### src/rtl/word_receiver_pkg.sv
// word_receiver_pkg
//   Shared defaults for the bootloader word receiver, plus a width helper
//   used to size its internal counters.
package word_receiver_pkg;

  localparam int DEF_WORD_W         = 32;
  localparam int DEF_ADDR_W         = 12;
  localparam int DEF_SYNC_STAGES    = 2;
  localparam int DEF_TIMEOUT_CYCLES = 65536;

  // Bits needed to count 0..n-1. Never returns less than 1, so a degenerate
  // n (0 or 1) still yields a legal vector width.
  function automatic int cnt_width(input int n);
    return (n > 1) ? $clog2(n) : 1;
  endfunction

endpackage

### src/rtl/word_receiver_if.sv
// word_receiver_if
//   Groups the bootloader link pins and the memory write port.
//   master : host/memory side (drives dataOnPin/dataPin, sees out/addr/ready)
//   slave  : the receiver (samples the link, produces out/addr/ready)
//   dataOnPin : serial strobe, one bit per rising edge (async to clk)
//   dataPin   : serial data bit (async to clk)
//   out       : last completed word
//   addr      : word address of out
//   ready     : one-cycle write strobe for out/addr
interface word_receiver_if #(
  parameter int WORD_W = 32,
  parameter int ADDR_W = 12
);
  logic              dataOnPin;
  logic              dataPin;
  logic [WORD_W-1:0] out;
  logic [ADDR_W-1:0] addr;
  logic              ready;

  modport master (output dataOnPin, output dataPin,
                  input  out, input addr, input ready);
  modport slave  (input  dataOnPin, input dataPin,
                  output out, output addr, output ready);
endinterface

### src/rtl/word_receiver_bit_sync.sv
// bit_sync
//   N-stage flip-flop synchronizer for a single asynchronous input.
//   clk   : destination clock
//   reset : async active-low, clears every stage
//   d     : asynchronous input
//   q     : synchronized output, STAGES clk cycles behind d
module bit_sync #(
  parameter int STAGES = 2
) (
  input  logic clk,
  input  logic reset,
  input  logic d,
  output logic q
);

  logic [STAGES-1:0] ff;

  always_ff @(posedge clk or negedge reset) begin
    if (!reset) ff <= '0;
    else        ff <= {ff[STAGES-2:0], d};
  end

  assign q = ff[STAGES-1];

endmodule

### src/rtl/word_receiver.sv
// word_receiver
//   Bootloader serial-to-parallel receiver. Collects WORD_W bits (LSB first)
//   from a host strobe/data link and presents each finished word to memory
//   with a one-cycle ready pulse and an auto-incrementing word address.
//   clk   : system clock
//   reset : async active-low reset
//   bus   : link pins in, memory write port out (slave modport)
//   A partial word is dropped if no strobe arrives for TIMEOUT_CYCLES clk
//   cycles (0 disables this).
module word_receiver
  import word_receiver_pkg::*;
#(
  parameter int WORD_W         = DEF_WORD_W,
  parameter int ADDR_W         = DEF_ADDR_W,
  parameter int SYNC_STAGES    = DEF_SYNC_STAGES,
  parameter int TIMEOUT_CYCLES = DEF_TIMEOUT_CYCLES
) (
  input  logic           clk,
  input  logic           reset,
  word_receiver_if.slave bus
);

  localparam int CNT_W = cnt_width(WORD_W);
  localparam int TO_W  = cnt_width(TIMEOUT_CYCLES);
  localparam logic [CNT_W-1:0] CNT_LAST = CNT_W'(WORD_W - 1);
  localparam logic [TO_W-1:0]  TO_LAST  =
    (TIMEOUT_CYCLES > 0) ? TO_W'(TIMEOUT_CYCLES - 1) : '0;

  // Strobe and data share one stage count so a bit is stable in the synced
  // domain by the time its strobe edge shows up there.
  logic strobe_s, data_s, strobe_d;

  bit_sync #(.STAGES(SYNC_STAGES)) u_sync_strobe (
    .clk(clk), .reset(reset), .d(bus.dataOnPin), .q(strobe_s));

  bit_sync #(.STAGES(SYNC_STAGES)) u_sync_data (
    .clk(clk), .reset(reset), .d(bus.dataPin), .q(data_s));

  always_ff @(posedge clk or negedge reset) begin
    if (!reset) strobe_d <= 1'b0;
    else        strobe_d <= strobe_s;
  end

  logic strobe_edge;
  assign strobe_edge = strobe_s & ~strobe_d;

  logic [WORD_W-1:0] shreg;
  logic [CNT_W-1:0]  bitcnt;
  logic [TO_W-1:0]   to_cnt;
  logic              word_done;

  // Right shift: after WORD_W captures the first bit sits in bit 0.
  always_ff @(posedge clk or negedge reset) begin
    if (!reset) begin
      shreg     <= '0;
      bitcnt    <= '0;
      to_cnt    <= '0;
      word_done <= 1'b0;
    end else begin
      word_done <= 1'b0;
      if (strobe_edge) begin
        shreg  <= {data_s, shreg[WORD_W-1:1]};
        to_cnt <= '0;
        if (bitcnt == CNT_LAST) begin
          bitcnt    <= '0;
          word_done <= 1'b1;
        end else begin
          bitcnt <= bitcnt + 1'b1;
        end
      end else if ((TIMEOUT_CYCLES > 0) && (bitcnt != '0)) begin
        // Host went quiet mid-word: drop the partial word.
        if (to_cnt == TO_LAST) begin
          bitcnt <= '0;
          shreg  <= '0;
          to_cnt <= '0;
        end else begin
          to_cnt <= to_cnt + 1'b1;
        end
      end else begin
        to_cnt <= '0;
      end
    end
  end

  logic [WORD_W-1:0] out_q;
  logic [ADDR_W-1:0] addr_q;
  logic              ready_q;

  // addr advances after the pulse so it is stable while ready is high and
  // then already names the next word's slot.
  always_ff @(posedge clk or negedge reset) begin
    if (!reset) begin
      out_q   <= '0;
      addr_q  <= '0;
      ready_q <= 1'b0;
    end else begin
      ready_q <= word_done;
      if (word_done) out_q  <= shreg;
      if (ready_q)   addr_q <= addr_q + 1'b1;
    end
  end

  assign bus.out   = out_q;
  assign bus.addr  = addr_q;
  assign bus.ready = ready_q;

endmodule

### src/flat_wrapper.sv
// flat-port wrapper written by rule: the top's interface ports become plain ports
module word_receiver_flat import word_receiver_pkg::*;
#(
  parameter int WORD_W         = DEF_WORD_W,
  parameter int ADDR_W         = DEF_ADDR_W,
  parameter int SYNC_STAGES    = DEF_SYNC_STAGES,
  parameter int TIMEOUT_CYCLES = DEF_TIMEOUT_CYCLES
)
  (clk, reset, bus_dataOnPin, bus_dataPin, bus_out, bus_addr, bus_ready);
  word_receiver_if #(.WORD_W(WORD_W), .ADDR_W(ADDR_W)) bus_i ();
  input  logic clk;
  input  logic reset;
  input wire logic [$bits(bus_i.dataOnPin)-1:0] bus_dataOnPin;
  input wire logic [$bits(bus_i.dataPin)-1:0] bus_dataPin;
  output wire logic [$bits(bus_i.out)-1:0] bus_out;
  output wire logic [$bits(bus_i.addr)-1:0] bus_addr;
  output wire logic [$bits(bus_i.ready)-1:0] bus_ready;
  assign bus_i.dataOnPin = bus_dataOnPin;
  assign bus_i.dataPin = bus_dataPin;
  assign bus_out = bus_i.out;
  assign bus_addr = bus_i.addr;
  assign bus_ready = bus_i.ready;
  word_receiver #(.WORD_W(WORD_W), .ADDR_W(ADDR_W), .SYNC_STAGES(SYNC_STAGES), .TIMEOUT_CYCLES(TIMEOUT_CYCLES)) u_core (.clk(clk), .reset(reset), .bus(bus_i));
endmodule
### config.mk
export PLATFORM = asap7
export DESIGN_NAME = word_receiver_flat
export DESIGN_NICKNAME = d
export VERILOG_FILES = /design/src/rtl/word_receiver_pkg.sv /design/src/rtl/word_receiver_if.sv /design/src/rtl/word_receiver_bit_sync.sv /design/src/rtl/word_receiver.sv /design/src/flat_wrapper.sv
export SDC_FILE = /design/constraint.sdc
export NUM_CORES = 1
export LEC_CHECK = 0
export ABC_AREA = 1
export ABC_CLOCK_PERIOD_IN_PS = 310
export BUFFER_PORTS_ARGS = -buffer_cell BUFx2_ASAP7_75t_R
export CAP_MARGIN = 20
export CORE_ASPECT_RATIO = 2
export CORE_MARGIN = 3
export CORE_UTILIZATION = 49
export CORNER = BC
export CTS_BUF_LIST = BUFx8_ASAP7_75t_R
export CTS_CLUSTER_SIZE = 40
export DETAILED_ROUTE_END_ITERATION = 7
export PLACE_DENSITY_LB_ADDON = 0.05
export SETUP_SLACK_MARGIN = 40.0
export SLEW_MARGIN = 0
export SYNTH_ARGS = -nofsm -noshare
export SYNTH_HDL_FRONTEND = slang
export SYNTH_SLANG_ARGS = --single-unit
### constraint.sdc
# times in ps, capacitances in fF
create_clock -name clk -period 310 [get_ports clk]
set_input_delay 15.5 -clock clk [delete_from_list [all_inputs] [get_ports clk]]
set_output_delay 15.5 -clock clk [all_outputs]
set_load 5 [all_outputs]
## Word-level counts from Yosys, hierarchy flattened

Cells that the tools add are included.

| storage, ports and cells | value |
|---|---|
| register bits | 104 |
| input port bits | 4 |
| output and inout bits | 45 |
| word-level logic and storage cells | 33 |

| operators by class | value |
|---|---|
| add/sub/neg operators | 3 |
| equal/unequal tests | 2 |
| mux-type cells | 12 |
| bitwise gates (word level) | 2 |
| reduce and logical (&&, ||, !) cells | 4 |

Operator list:

| operator | count |
|---|---|
| $mux W32 | 3 |
| $mux W16 | 3 |
| $mux W5 | 4 |
| $add A16 B1 Y16 const B | 1 |
| $eq A16 B16 Y1 const B | 1 |
| $add A12 B1 Y12 const B | 1 |
| $add A5 B1 Y5 const B | 1 |
| $eq A5 B5 Y1 const B | 1 |
| $reduce_bool A5 Y1 | 1 |
| $reduce_bool A2 Y1 | 2 |
| $mux W1 | 2 |
| $reduce_and A2 Y1 | 1 |
| $and A1 B1 Y1 | 1 |
| $not A1 Y1 | 1 |

## Depth between registers and ports, before layout

Gate-level depths: netlist of the first run.

| depth | value |
|---|---|
| depth after elaboration | 4 |
| mapped depth | 9 |
| depth with buffers taken out | 8 |

## By module

Synthesis of the first run repeated with hierarchy kept, for this count alone.

| second synthesis, totals | value |
|---|---|
| cell total of the unflattened synthesis | 434 |
| area total of the unflattened synthesis | 70.028 µm² |

By module, submodules not included:

| module | instances | cells each | area each (µm²) | seq. area each (µm²) |
|---|---|---|---|---|
| word_receiver | 1 | 424 | 68.132 | 37.908 |
| bit_sync | 2 | 5 | 0.948 | 0.758 |

## Least setup slack after synthesis of the first run

OpenSTA, ideal clock, no wires.

| timing path | value |
|---|---|
| kind | reg-to-reg |
| start point | register u_core.to_cnt[0] |
| end point | register u_core.bitcnt[0] |
| setup time | 15.4 ps |
| data arrival time | 192.5 ps |
| required time | 294.6 ps |
| setup slack | 102.1 ps |
| cell stages (with the launch flop) | 10 |
| buffers on the path | 2 |
| period minus slack after synthesis | 207.9 ps |
| cell sequence | DFFASRHQNx1 NOR2x2 NAND2x2 NOR2x2 NAND2x2 OR2x6 OAI21x1 BUFx6f BUFx12f OAI21x1 |

| on the way | value |
|---|---|
| longest elaborated chain between the ends | 3 |

Ends and longest elaborated chain:

| item | RTL line | source |
|---|---|---|
| from (decl) | word_receiver.sv:49 | `logic [TO_W-1:0] to_cnt;` |
| from (signal assigned) | word_receiver.sv:77 | `to_cnt <= to_cnt + 1'b1;` |
| $eq A16 B16 Y1 | word_receiver.sv:72 | `if (to_cnt == TO_LAST) begin` |
| $reduce_bool A2 Y1 (no line) | - |  |
| $reduce_and A2 Y1 (no line) | - |  |
| to (signal assigned) | word_receiver.sv:68 | `bitcnt <= bitcnt + 1'b1;` |
| to (decl) | word_receiver.sv:48 | `logic [CNT_W-1:0] bitcnt;` |

Every way passes these cells.
A chain may end at the register's enable or synchronous reset.

## Worst setup path after layout of the first run

| timing path | value |
|---|---|
| start point | register u_core.to_cnt[0] |
| end point | register u_core.shreg[4] |

| on the way | value |
|---|---|
| longest elaborated chain between the ends | 3 |

Ends and longest elaborated chain:

| item | RTL line | source |
|---|---|---|
| $eq A16 B16 Y1 | word_receiver.sv:72 |  |
| $reduce_bool A2 Y1 (no line) | - |  |
| $reduce_and A2 Y1 (no line) | - |  |
| to (signal assigned) | word_receiver.sv:62 | `shreg <= {data_s, shreg[WORD_W-1:1]};` |
| to (decl) | word_receiver.sv:47 | `logic [WORD_W-1:0] shreg;` |

Every way passes these cells.

==> results.sh, run 1 <==
export IMPL_outcome="finished, final reports clean"
export IMPL_finalPower_uw=850
export IMPL_n_antenna_cell=0
export IMPL_reg2reg_slack_ps=60
export IMPL_rr_endpoint="u_core.shreg[4]"
export IMPL_critPathLaunchType="register"
export IMPL_multi_input_area_um2=24.7
export IMPL_clk_path_buf_depth=2
export IMPL_antenna_left=0
export IMPL_synth_most_common_cell="DFFASRHQNx1"
export IMPL_drt_iter0_drc=143
export IMPL_preCtsSetupSlack_ps=67.9
export IMPL_grt_pass1_wl_mm=1.89
export IMPL_arrival_ps=277
export IMPL_cts_resized=0
export IMPL_setup_viol=0
export IMPL_p_per_area_nw_per_um2=10300
export IMPL_avgSynthCellArea_um2=0.160
export IMPL_hold_class="input pin to asynchronous set/reset pin"
export IMPL_place_gp_congestion=0.517
export IMPL_fin_hold_ws_ps=4.91
export IMPL_grt_pass1_vias=3804
export IMPL_grt_total_usage_pct=4.35
export IMPL_chipWidth_um=14.4
export IMPL_finalHoldViolCount=0
export IMPL_grtUsagem4_pct=1.39
export IMPL_grt_overflow_total=0
export IMPL_r2r_worst_path_cells=8
export IMPL_seqCellArea_um2=39.4
export IMPL_grt_max_degree=50
export IMPL_post_route_cells_drive_above_1_share_pct=24.6
export IMPL_tightest_slew_ps=135
export IMPL_cts_buffers=9
export IMPL_io_pins=49
export IMPL_ys_ff_latch=104
export IMPL_slew_viol_final=0
export IMPL_fillers=742
export IMPL_top_usage_layer="M3"
export IMPL_root_buffer="BUFx8"
export IMPL_cpPeakStageDelay_ps=53
export IMPL_path_buf_inv=1
export IMPL_synth_top_cell_area_share_pct=57.2
export IMPL_m3_usage_pct=9.54
export IMPL_clk_pin_slew_ps=16
export IMPL_placementRows=61
export IMPL_die_area_um2=328
export IMPL_slew_headroom_pct=57.8
export IMPL_cap_viol_max_count=0
export IMPL_synth_main_ff_cell="DFFASRHQNx1"
export IMPL_setup_tns_ps=0
export IMPL_nets=597
export IMPL_synth_seq_area_share_pct=57.2
export IMPL_path_max_fanout=30
export IMPL_synthTopCellsByCount="DFFASRHQNx1, INVx1, NOR2x1"
export IMPL_r2r_start="u_core.to_cnt[0]"
export IMPL_period_needed_ps=250
export IMPL_wl_m4_um=60
export IMPL_critPathSlowestCell="DFFASRHQNx1"
export IMPL_crit_chain="NOR2x2 -> NAND2x2 -> NOR2x2 -> NAND2x2 -> OR2x6 -> OAI21x1 -> BUFx6f -> OAI21x1"
export IMPL_syn_area_um2=69.0
export IMPL_syn2layout_area_growth_pct=20.1
export IMPL_wl_per_cell_um=1.58
export IMPL_synth_cell_type_count=27
export IMPL_max_freq_mhz=4010
export IMPL_p_leak_uw=0.0369
export IMPL_synth_area_top_cells="DFFASRHQNx1, OAI21x1, NOR2x1, AO21x1, INVx1"
export IMPL_synth_cells=432
export IMPL_worstSetupEndpointType="register"
export IMPL_ys_warn_count=1
export IMPL_skew_ps=3.61
export IMPL_vias_per_cell=5.49
export IMPL_path_class="register to register"
export IMPL_fin_ws_ps=60.3
export IMPL_ctsHtreeMaxLevel=3
export IMPL_tritoncts="done"
export IMPL_peakVddDrop_v=0.00400
export IMPL_drcViolationCount=0
export IMPL_dr_pass1_iters=4
export IMPL_async_flop_share_pct=100
export IMPL_insertion_delay_ps=43
export IMPL_dp_hpwl_um=876
export IMPL_start_util_pct=50.4
export IMPL_cts_num_sinks=104
export IMPL_period_share_pct=80.5
export IMPL_drt_m2_wl_um=431
export IMPL_via_count=3955
export IMPL_die_h_um=22.8
export IMPL_synth_top_area_cell="DFFASRHQNx1"
export IMPL_io_buffers=48
export IMPL_core_area_um2=137
export IMPL_fin_util_pct=60.5
export IMPL_crit_family="simple AND/OR/NAND/NOR gates"
export IMPL_cp_required_ps=337
export IMPL_wl_mm=1.14
export IMPL_wl_m3_um=621
export IMPL_grt_setup_unrepaired="false"
export IMPL_grtUsagem2_pct=8.81
-- cells by family (layout without fill, tap and decap cells) --
| kind of cell | count (synthesis) | after routing | synth area share, % |
|---|---|---|---|
| AOI/OAI and AO/OA | 89 | 89 | 13.4 |
| and+or+nand+nor | 144 | 144 | 19.6 |
| DFF | 104 | 104 | 57.2 |
| xor gates and xnor gates | 12 | 12 | 2.79 |
| other | 1 | 104 | 0.0634 |
| buffers and inverters | 82 | 145 | 6.98 |
-- state kept, by name (all words and copies together) (netlist names), 2 cells and up --
signal,count
u_core.u_sync_strobe.ff,2
u_core.shreg,32
u_core.bus.out,32
u_core.bus.addr,12
u_core.u_sync_data.ff,2
u_core.bitcnt,5
u_core.to_cnt,16
-- repair_timing --
item / in CTS / in global routing
hold buffers: 9 / 0
setup buffers: 0 / 0
endpoints found under the hold margin: 31 / 0
-- worst max-delay path by stage --
stage	startpoint	endpoint	slack (ps)	cells after the start
floorplan	u_core.to_cnt[0]	u_core.bitcnt[0]	102	9
global placement	u_core.to_cnt[0]	u_core.shreg[5]	71	8
detailed placement	u_core.to_cnt[0]	u_core.shreg[8]	68	8
CTS	u_core.to_cnt[0]	u_core.shreg[10]	65	8
global route	u_core.to_cnt[0]	u_core.shreg[2]	55	8
finish	u_core.to_cnt[0]	u_core.shreg[4]	60	8
-- worst register-to-register path, stage delays in order, from the launching register on --
cell	delay [ps]
DFFASRHQNx1	53
NOR2x2	20
NAND2x2	20
NOR2x2	17
NAND2x2	18
OR2x6	23
OAI21x1	26
BUFx6f	34
OAI21x1	25
-- report_power, final --
group / internal, uW / switching, uW / total, uW
sequential: 348 / 39.2 / 388
clock: 162 / 188 / 350
combinational: 40.3 / 72.1 / 112
total: 551 / 299 / 850
-- layout make-up --
| class | count | share of cell area (%) |
|---|---|---|
| sequential | 104 | 47.6 |
| multi-input combinational | 245 | 29.8 |
| timing repair buffer | 63 | 5.93 |
| tie | 104 | 5.49 |
| tap | 122 | 4.30 |
| inverter | 66 | 3.52 |
| clock buffer | 10 | 2.11 |
| clock inverter | 6 | 1.25 |
-- per-stage QoR --
step                cells  area [um^2]
floorplan             535         73.5
global placement      695         79.4
detailed placement    695         79.4
CTS                   720         82.8
global route          720         82.8
finish                720         82.8
-- cell usage in the layout, fill, tap and decap left out --
| cell type | n |
|---|---|
| AND2x2 | 7 |
| AND3x1 | 10 |
| AND4x2 | 4 |
| AO21x1 | 38 |
| AOI21x1 | 2 |
| BUFx2 | 57 |
| BUFx3 | 2 |
| BUFx6f | 4 |
| BUFx8 | 10 |
| CKINVDCx5p33 | 1 |
| CKINVDCx6p67 | 1 |
| DFFASRHQNx1 | 104 |
| INVx1 | 64 |
| INVx2 | 2 |
| INVx3 | 1 |
| INVx4 | 1 |
| INVx5 | 2 |
| NAND2x1 | 19 |
| NAND2x2 | 2 |
| NAND3x1 | 4 |
| NOR2x1 | 58 |
| NOR2x2 | 2 |
| NOR3x1 | 2 |
| OA21x2 | 4 |
| OAI21x1 | 45 |
| OR2x2 | 32 |
| OR2x4 | 1 |
| OR2x6 | 1 |
| OR4x1 | 1 |
| OR4x2 | 1 |
| TIEHIx1 | 104 |
| XOR2x2 | 12 |
-- layer usage --
metal / up-vias / share of wire (%)
M7: - / 0
M6: 0 / 0
M5: 0 / 2.3
M4: 32 / 5.3
M3: 125 / 54
M2: 2247 / 38
M1: 1551 / -
No activity file was read; power rests on OpenSTA's default activity.
==> run 2, diff against run 1 <==
- ABC_CLOCK_PERIOD_IN_PS: 310 -> 220
- clock period: 310 -> 220 ps (I/O delays scaled with it)
==> results.sh, run 2 (synthesis results as in run 1) <==
export IMPL_core_area_um2=137
export IMPL_seqCellArea_um2=39.4
export IMPL_dr_pass1_iters=2
export IMPL_hold_class="input pin to register"
export IMPL_cts_num_sinks=104
export IMPL_wl_mm=1.22
export IMPL_insertion_delay_ps=43
export IMPL_period_needed_ps=198
export IMPL_cp_required_ps=248
export IMPL_die_h_um=22.8
export IMPL_path_max_fanout=6
export IMPL_drt_iter0_drc=61
export IMPL_n_antenna_cell=0
export IMPL_multi_input_area_um2=24.9
export IMPL_arrival_ps=226
export IMPL_fin_ws_ps=22.3
export IMPL_chipWidth_um=14.4
export IMPL_finalHoldViolCount=0
export IMPL_path_class="register to register"
export IMPL_place_gp_congestion=0.510
export IMPL_die_area_um2=328
export IMPL_io_pins=49
export IMPL_antenna_left=0
export IMPL_cap_viol_max_count=0
export IMPL_p_leak_uw=0.0403
export IMPL_root_buffer="BUFx8"
export IMPL_fillers=774
export IMPL_slew_headroom_pct=72.0
export IMPL_period_share_pct=89.9
export IMPL_clk_path_buf_depth=2
export IMPL_critPathLaunchType="register"
export IMPL_placementRows=61
export IMPL_cts_buffers=9
export IMPL_wl_per_cell_um=1.64
export IMPL_ctsHtreeMaxLevel=3
export IMPL_tightest_slew_ps=89.7
export IMPL_peakVddDrop_v=0.00524
export IMPL_outcome="finished, final reports clean"
export IMPL_drcViolationCount=0
export IMPL_setup_tns_ps=0
export IMPL_p_per_area_nw_per_um2=14000
export IMPL_grt_pass1_vias=3963
export IMPL_grt_max_degree=53
export IMPL_io_buffers=48
export IMPL_grt_pass1_wl_mm=1.98
export IMPL_dp_hpwl_um=916
export IMPL_preCtsSetupSlack_ps=6.52
export IMPL_via_count=4084
export IMPL_layout_common_cells="DFFASRHQNx1, TIEHIx1, INVx1"
export IMPL_grt_total_usage_pct=4.67
export IMPL_worstSetupEndpointType="register"
export IMPL_grt_overflow_total=0
export IMPL_setup_viol=0
export IMPL_nets=623
export IMPL_tritoncts="done"
export IMPL_clk_pin_slew_ps=16
export IMPL_start_util_pct=50.4
export IMPL_grt_setup_unrepaired="true"
export IMPL_max_freq_mhz=5060
export IMPL_skew_ps=3.31
export IMPL_post_route_cells_drive_above_1_share_pct=28.3
export IMPL_vias_per_cell=5.48
export IMPL_syn2layout_area_growth_pct=23.2
export IMPL_slew_viol_final=0
==> run 2: cell types whose count changed in the layout (fill, tap and decap cells not counted), sizes merged <==
cell | before | now
CKINVDC | 2 | 0
BUF | 73 | 98
INV | 70 | 72
==> run 2: final timing paths <==
| check | start | end | slack (ps) | depth (start not counted) |
|---|---|---|---|---|
| worst max-delay path | u_core.to_cnt[3] | u_core.shreg[20] | 22 | 8 |
| worst min-delay path | bus_dataOnPin | u_core.u_sync_strobe.ff[0] | 3 | 4 |
| worst max register to register | u_core.to_cnt[3] | u_core.shreg[20] | 22 | 8 |
| worst min register to register | u_core.u_sync_strobe.ff[0] | u_core.u_sync_strobe.ff[1] | 31 | 1 |
| max in group asynchronous | reset | u_core.to_cnt[15] | 177 | 4 |
| min in group asynchronous | reset | u_core.bus.out[20] | 7 | 4 |
==> run 2: through the flow <==
step	hold slack, ps	utilization, %	cell area [um^2]	power (uW)	cells
3_3_place_gp	12.3	58.3	79.9	719	699
6_report	2.53	62.0	84.9	1190	745
2_1_floorplan	-5.90	-	73.7	689	535
5_1_grt	0.491	62.0	84.9	1230	745
3_5_place_dp	12.2	58.3	79.9	723	699
4_1_cts	0.00172	61.6	84.4	1190	740
==> run 2: what timing repair did <==
item                                   in CTS  in global routing
setup endpoints to repair                  47                 44
resized for setup                          10                  2
hold buffers                                8                  1
setup buffers                              15                  4
pin swaps                                  10                  5
endpoints found under the hold margin      25                 10
cloned                                      3                  0
==> run 2: layout make-up <==
type	count	area share, %
inverters	66	3.54
clock inverters	6	0.618
tie cells	104	5.36
multi-input cells	245	29.3
repair buffers	89	8.77
flip-flops and latches	104	46.4
well taps	122	4.19
clock buffers	9	1.85
==> run 2: routing by layer <==
metal	wire, um	track usage [%]	share of wire [%]
M7	0	0	0
M4	65	1.33	5.3
M5	30	1.56	2.5
M6	0	0	0
M2	423	8.71	35
M3	699	10.8	57
==> run 2: power by group <==
| part | leakage, uW | total [uW] | switching [uW] | internal (uW) |
|---|---|---|---|---|
| combinational | 0.0279 | 190 | 113 | 77.1 |
| sequential | 0.0106 | 543 | 51.9 | 491 |
| clock | 0.00176 | 453 | 250 | 203 |
| total | 0.0403 | 1190 | 415 | 771 |
==> run 2: worst max-delay path, stage by stage, from the launching register on <==
cell,delay [ps]
DFFASRHQNx1,47
NOR2x1,17
NAND2x2,13
NOR2x2,12
NAND2x2,12
OR2x6,18
OAI21x1,20
BUFx10,28
OAI21x1,10
==> run 3, diff against run 2 <==
- ABC_CLOCK_PERIOD_IN_PS: 220 -> 160
- clock period: 220 -> 160 ps (I/O delays scaled with it)
==> results.sh, run 3 (synthesis results as in run 1) <==
export IMPL_finalPower_uw=1750
export IMPL_placementRows=61
export IMPL_final_common_cell="BUFx3"
export IMPL_wl_mm=1.41
export IMPL_fin_hold_ws_ps=5.31
export IMPL_slew_viol_final=0
export IMPL_chipWidth_um=14.4
export IMPL_rr_endpoint="u_core.shreg[25]"
export IMPL_preCtsSetupSlack_ps=-18.9
export IMPL_syn2layout_area_growth_pct=43.6
export IMPL_grt_total_usage_pct=5.18
export IMPL_fin_util_pct=72.3
export IMPL_dp_cells=741
export IMPL_skew_ps=4.58
export IMPL_die_area_um2=328
export IMPL_die_h_um=22.8
export IMPL_slew_headroom_pct=77.2
export IMPL_path_max_fanout=17
export IMPL_fillers=704
export IMPL_root_buffer="BUFx8"
export IMPL_worstSetupEndpointType="register"
export IMPL_io_buffers=48
export IMPL_fin_ws_ps=-26.0
export IMPL_hold_class="input pin to asynchronous set/reset pin"
export IMPL_clk_path_buf_depth=2
export IMPL_finalHoldViolCount=0
export IMPL_period_needed_ps=186
export IMPL_core_area_um2=137
export IMPL_cts_buffers=9
export IMPL_layout_common_cells="BUFx3, DFFASRHQNx1, TIEHIx1"
export IMPL_grt_pass1_vias=4498
export IMPL_cap_viol_max_count=0
export IMPL_via_count=4574
export IMPL_grt_max_degree=43
export IMPL_cp_required_ps=187
export IMPL_stdcell_count=843
export IMPL_seqCellArea_um2=39.4
export IMPL_tritoncts="done"
export IMPL_n_antenna_cell=0
export IMPL_nets=720
export IMPL_max_freq_mhz=5380
export IMPL_p_per_area_nw_per_um2=17700
export IMPL_tightest_slew_ps=73.0
export IMPL_io_pins=49
export IMPL_path_class="register to register"
export IMPL_r2r_start="u_core.to_cnt[5]"
export IMPL_cts_num_sinks=104
export IMPL_grt_setup_unrepaired="true"
export IMPL_outcome="finished with violations"
export IMPL_peakVddDrop_v=0.00805
export IMPL_grt_pass1_wl_mm=2.22
export IMPL_antenna_left=0
export IMPL_violations="negative setup slack"
export IMPL_reg2reg_slack_ps=-26
export IMPL_wl_per_cell_um=1.67
export IMPL_dr_pass1_iters=2
export IMPL_multi_input_area_um2=27.0
export IMPL_post_route_cells_drive_above_1_share_pct=44.4
export IMPL_place_gp_congestion=0.526
export IMPL_dp_hpwl_um=971
export IMPL_r2r_worst_path_cells=8
export IMPL_drcViolationCount=0
export IMPL_drt_iter0_drc=142
export IMPL_start_util_pct=50.4
export IMPL_critPathLaunchType="register"
export IMPL_period_share_pct=116
export IMPL_p_leak_uw=0.0600
export IMPL_ctsHtreeMaxLevel=3
export IMPL_clk_pin_slew_ps=16
export IMPL_arrival_ps=213
export IMPL_vias_per_cell=5.43
export IMPL_setup_viol=57
export IMPL_grt_overflow_total=0
export IMPL_insertion_delay_ps=44
## run 3: changes by cell type in the layout (fill, tap and decap cells not counted), moves of 9 or more
cell | previous run | this run
INVx1 | 63 | 51
NOR2x1 | 58 | 26
INVx2 | 2 | 11
BUFx3 | 24 | 134
NOR2x2 | 2 | 34
BUFx2 | 57 | 14
BUFx6f | 6 | 33
## run 3: worst max-delay path, stage by stage (launching register included)
cell	delay, ps
DFFASRHQNx1	45
NOR2x1	14
NAND2x1	15
NOR2x2	13
NAND2x2	10
OR2x6	17
OAI21x1	12
BUFx6f	22
OAI21x1	12
## run 3: area by class of cell
class | count | area share (%)
clock buffer | 10 | 1.77
tap | 122 | 3.59
timing repair buffer | 186 | 18.9
sequential | 104 | 39.8
inverter | 66 | 3.24
tie | 104 | 4.59
clock inverter | 6 | 0.839
multi-input combinational | 245 | 27.2
## run 3: worst max path at each step
| stage | slack (ps) | depth (start not counted) | start | endpoint |
|---|---|---|---|---|
| after floorplan | -46 | 9 | u_core.to_cnt[2] | u_core.bitcnt[0] |
| after global placement | -16 | 8 | u_core.to_cnt[2] | u_core.shreg[6] |
| after detailed placement | -19 | 8 | u_core.to_cnt[2] | u_core.shreg[6] |
| after CTS | -22 | 8 | u_core.to_cnt[2] | u_core.shreg[6] |
| after global routing | -31 | 8 | u_core.to_cnt[7] | u_core.shreg[28] |
| final | -26 | 8 | u_core.to_cnt[5] | u_core.shreg[25] |
## run 3: through the flow
| stage | TNS [ps] | area [um^2] |
|---|---|---|
| 2_1_floorplan | -1849 | 73.8 |
| 3_3_place_gp | -677 | 83.7 |
| 3_5_place_dp | -756 | 83.7 |
| 4_1_cts | -896 | 94.2 |
| 5_1_grt | -1414 | 99.0 |
| 6_report | -1077 | 99.0 |
## run 3: routing by layer
metal	track usage, %	routed length, um	up-vias
M6	0	0	0
M3	12.3	840	154
M2	9.97	476	2595
M4	1.06	61	28
M1	-	-	1797
M5	1.41	26	0
M7	0	0	-
## run 3: timing repair
item                                    in CTS  in global routing
setup buffers                               43                 23
pin swaps                                    8                 12
cloned                                       4                  5
endpoints found under the setup margin     135                143
hold endpoints to repair                    14                  0
hold buffers                                11                  0
gates resized for setup                    110                 50
## run 3: where the power goes
part           leakage, uW  switching, uW  internal (uW)
clock              0.00201            366            314
sequential          0.0106           71.8            675
combinational       0.0474            182            142
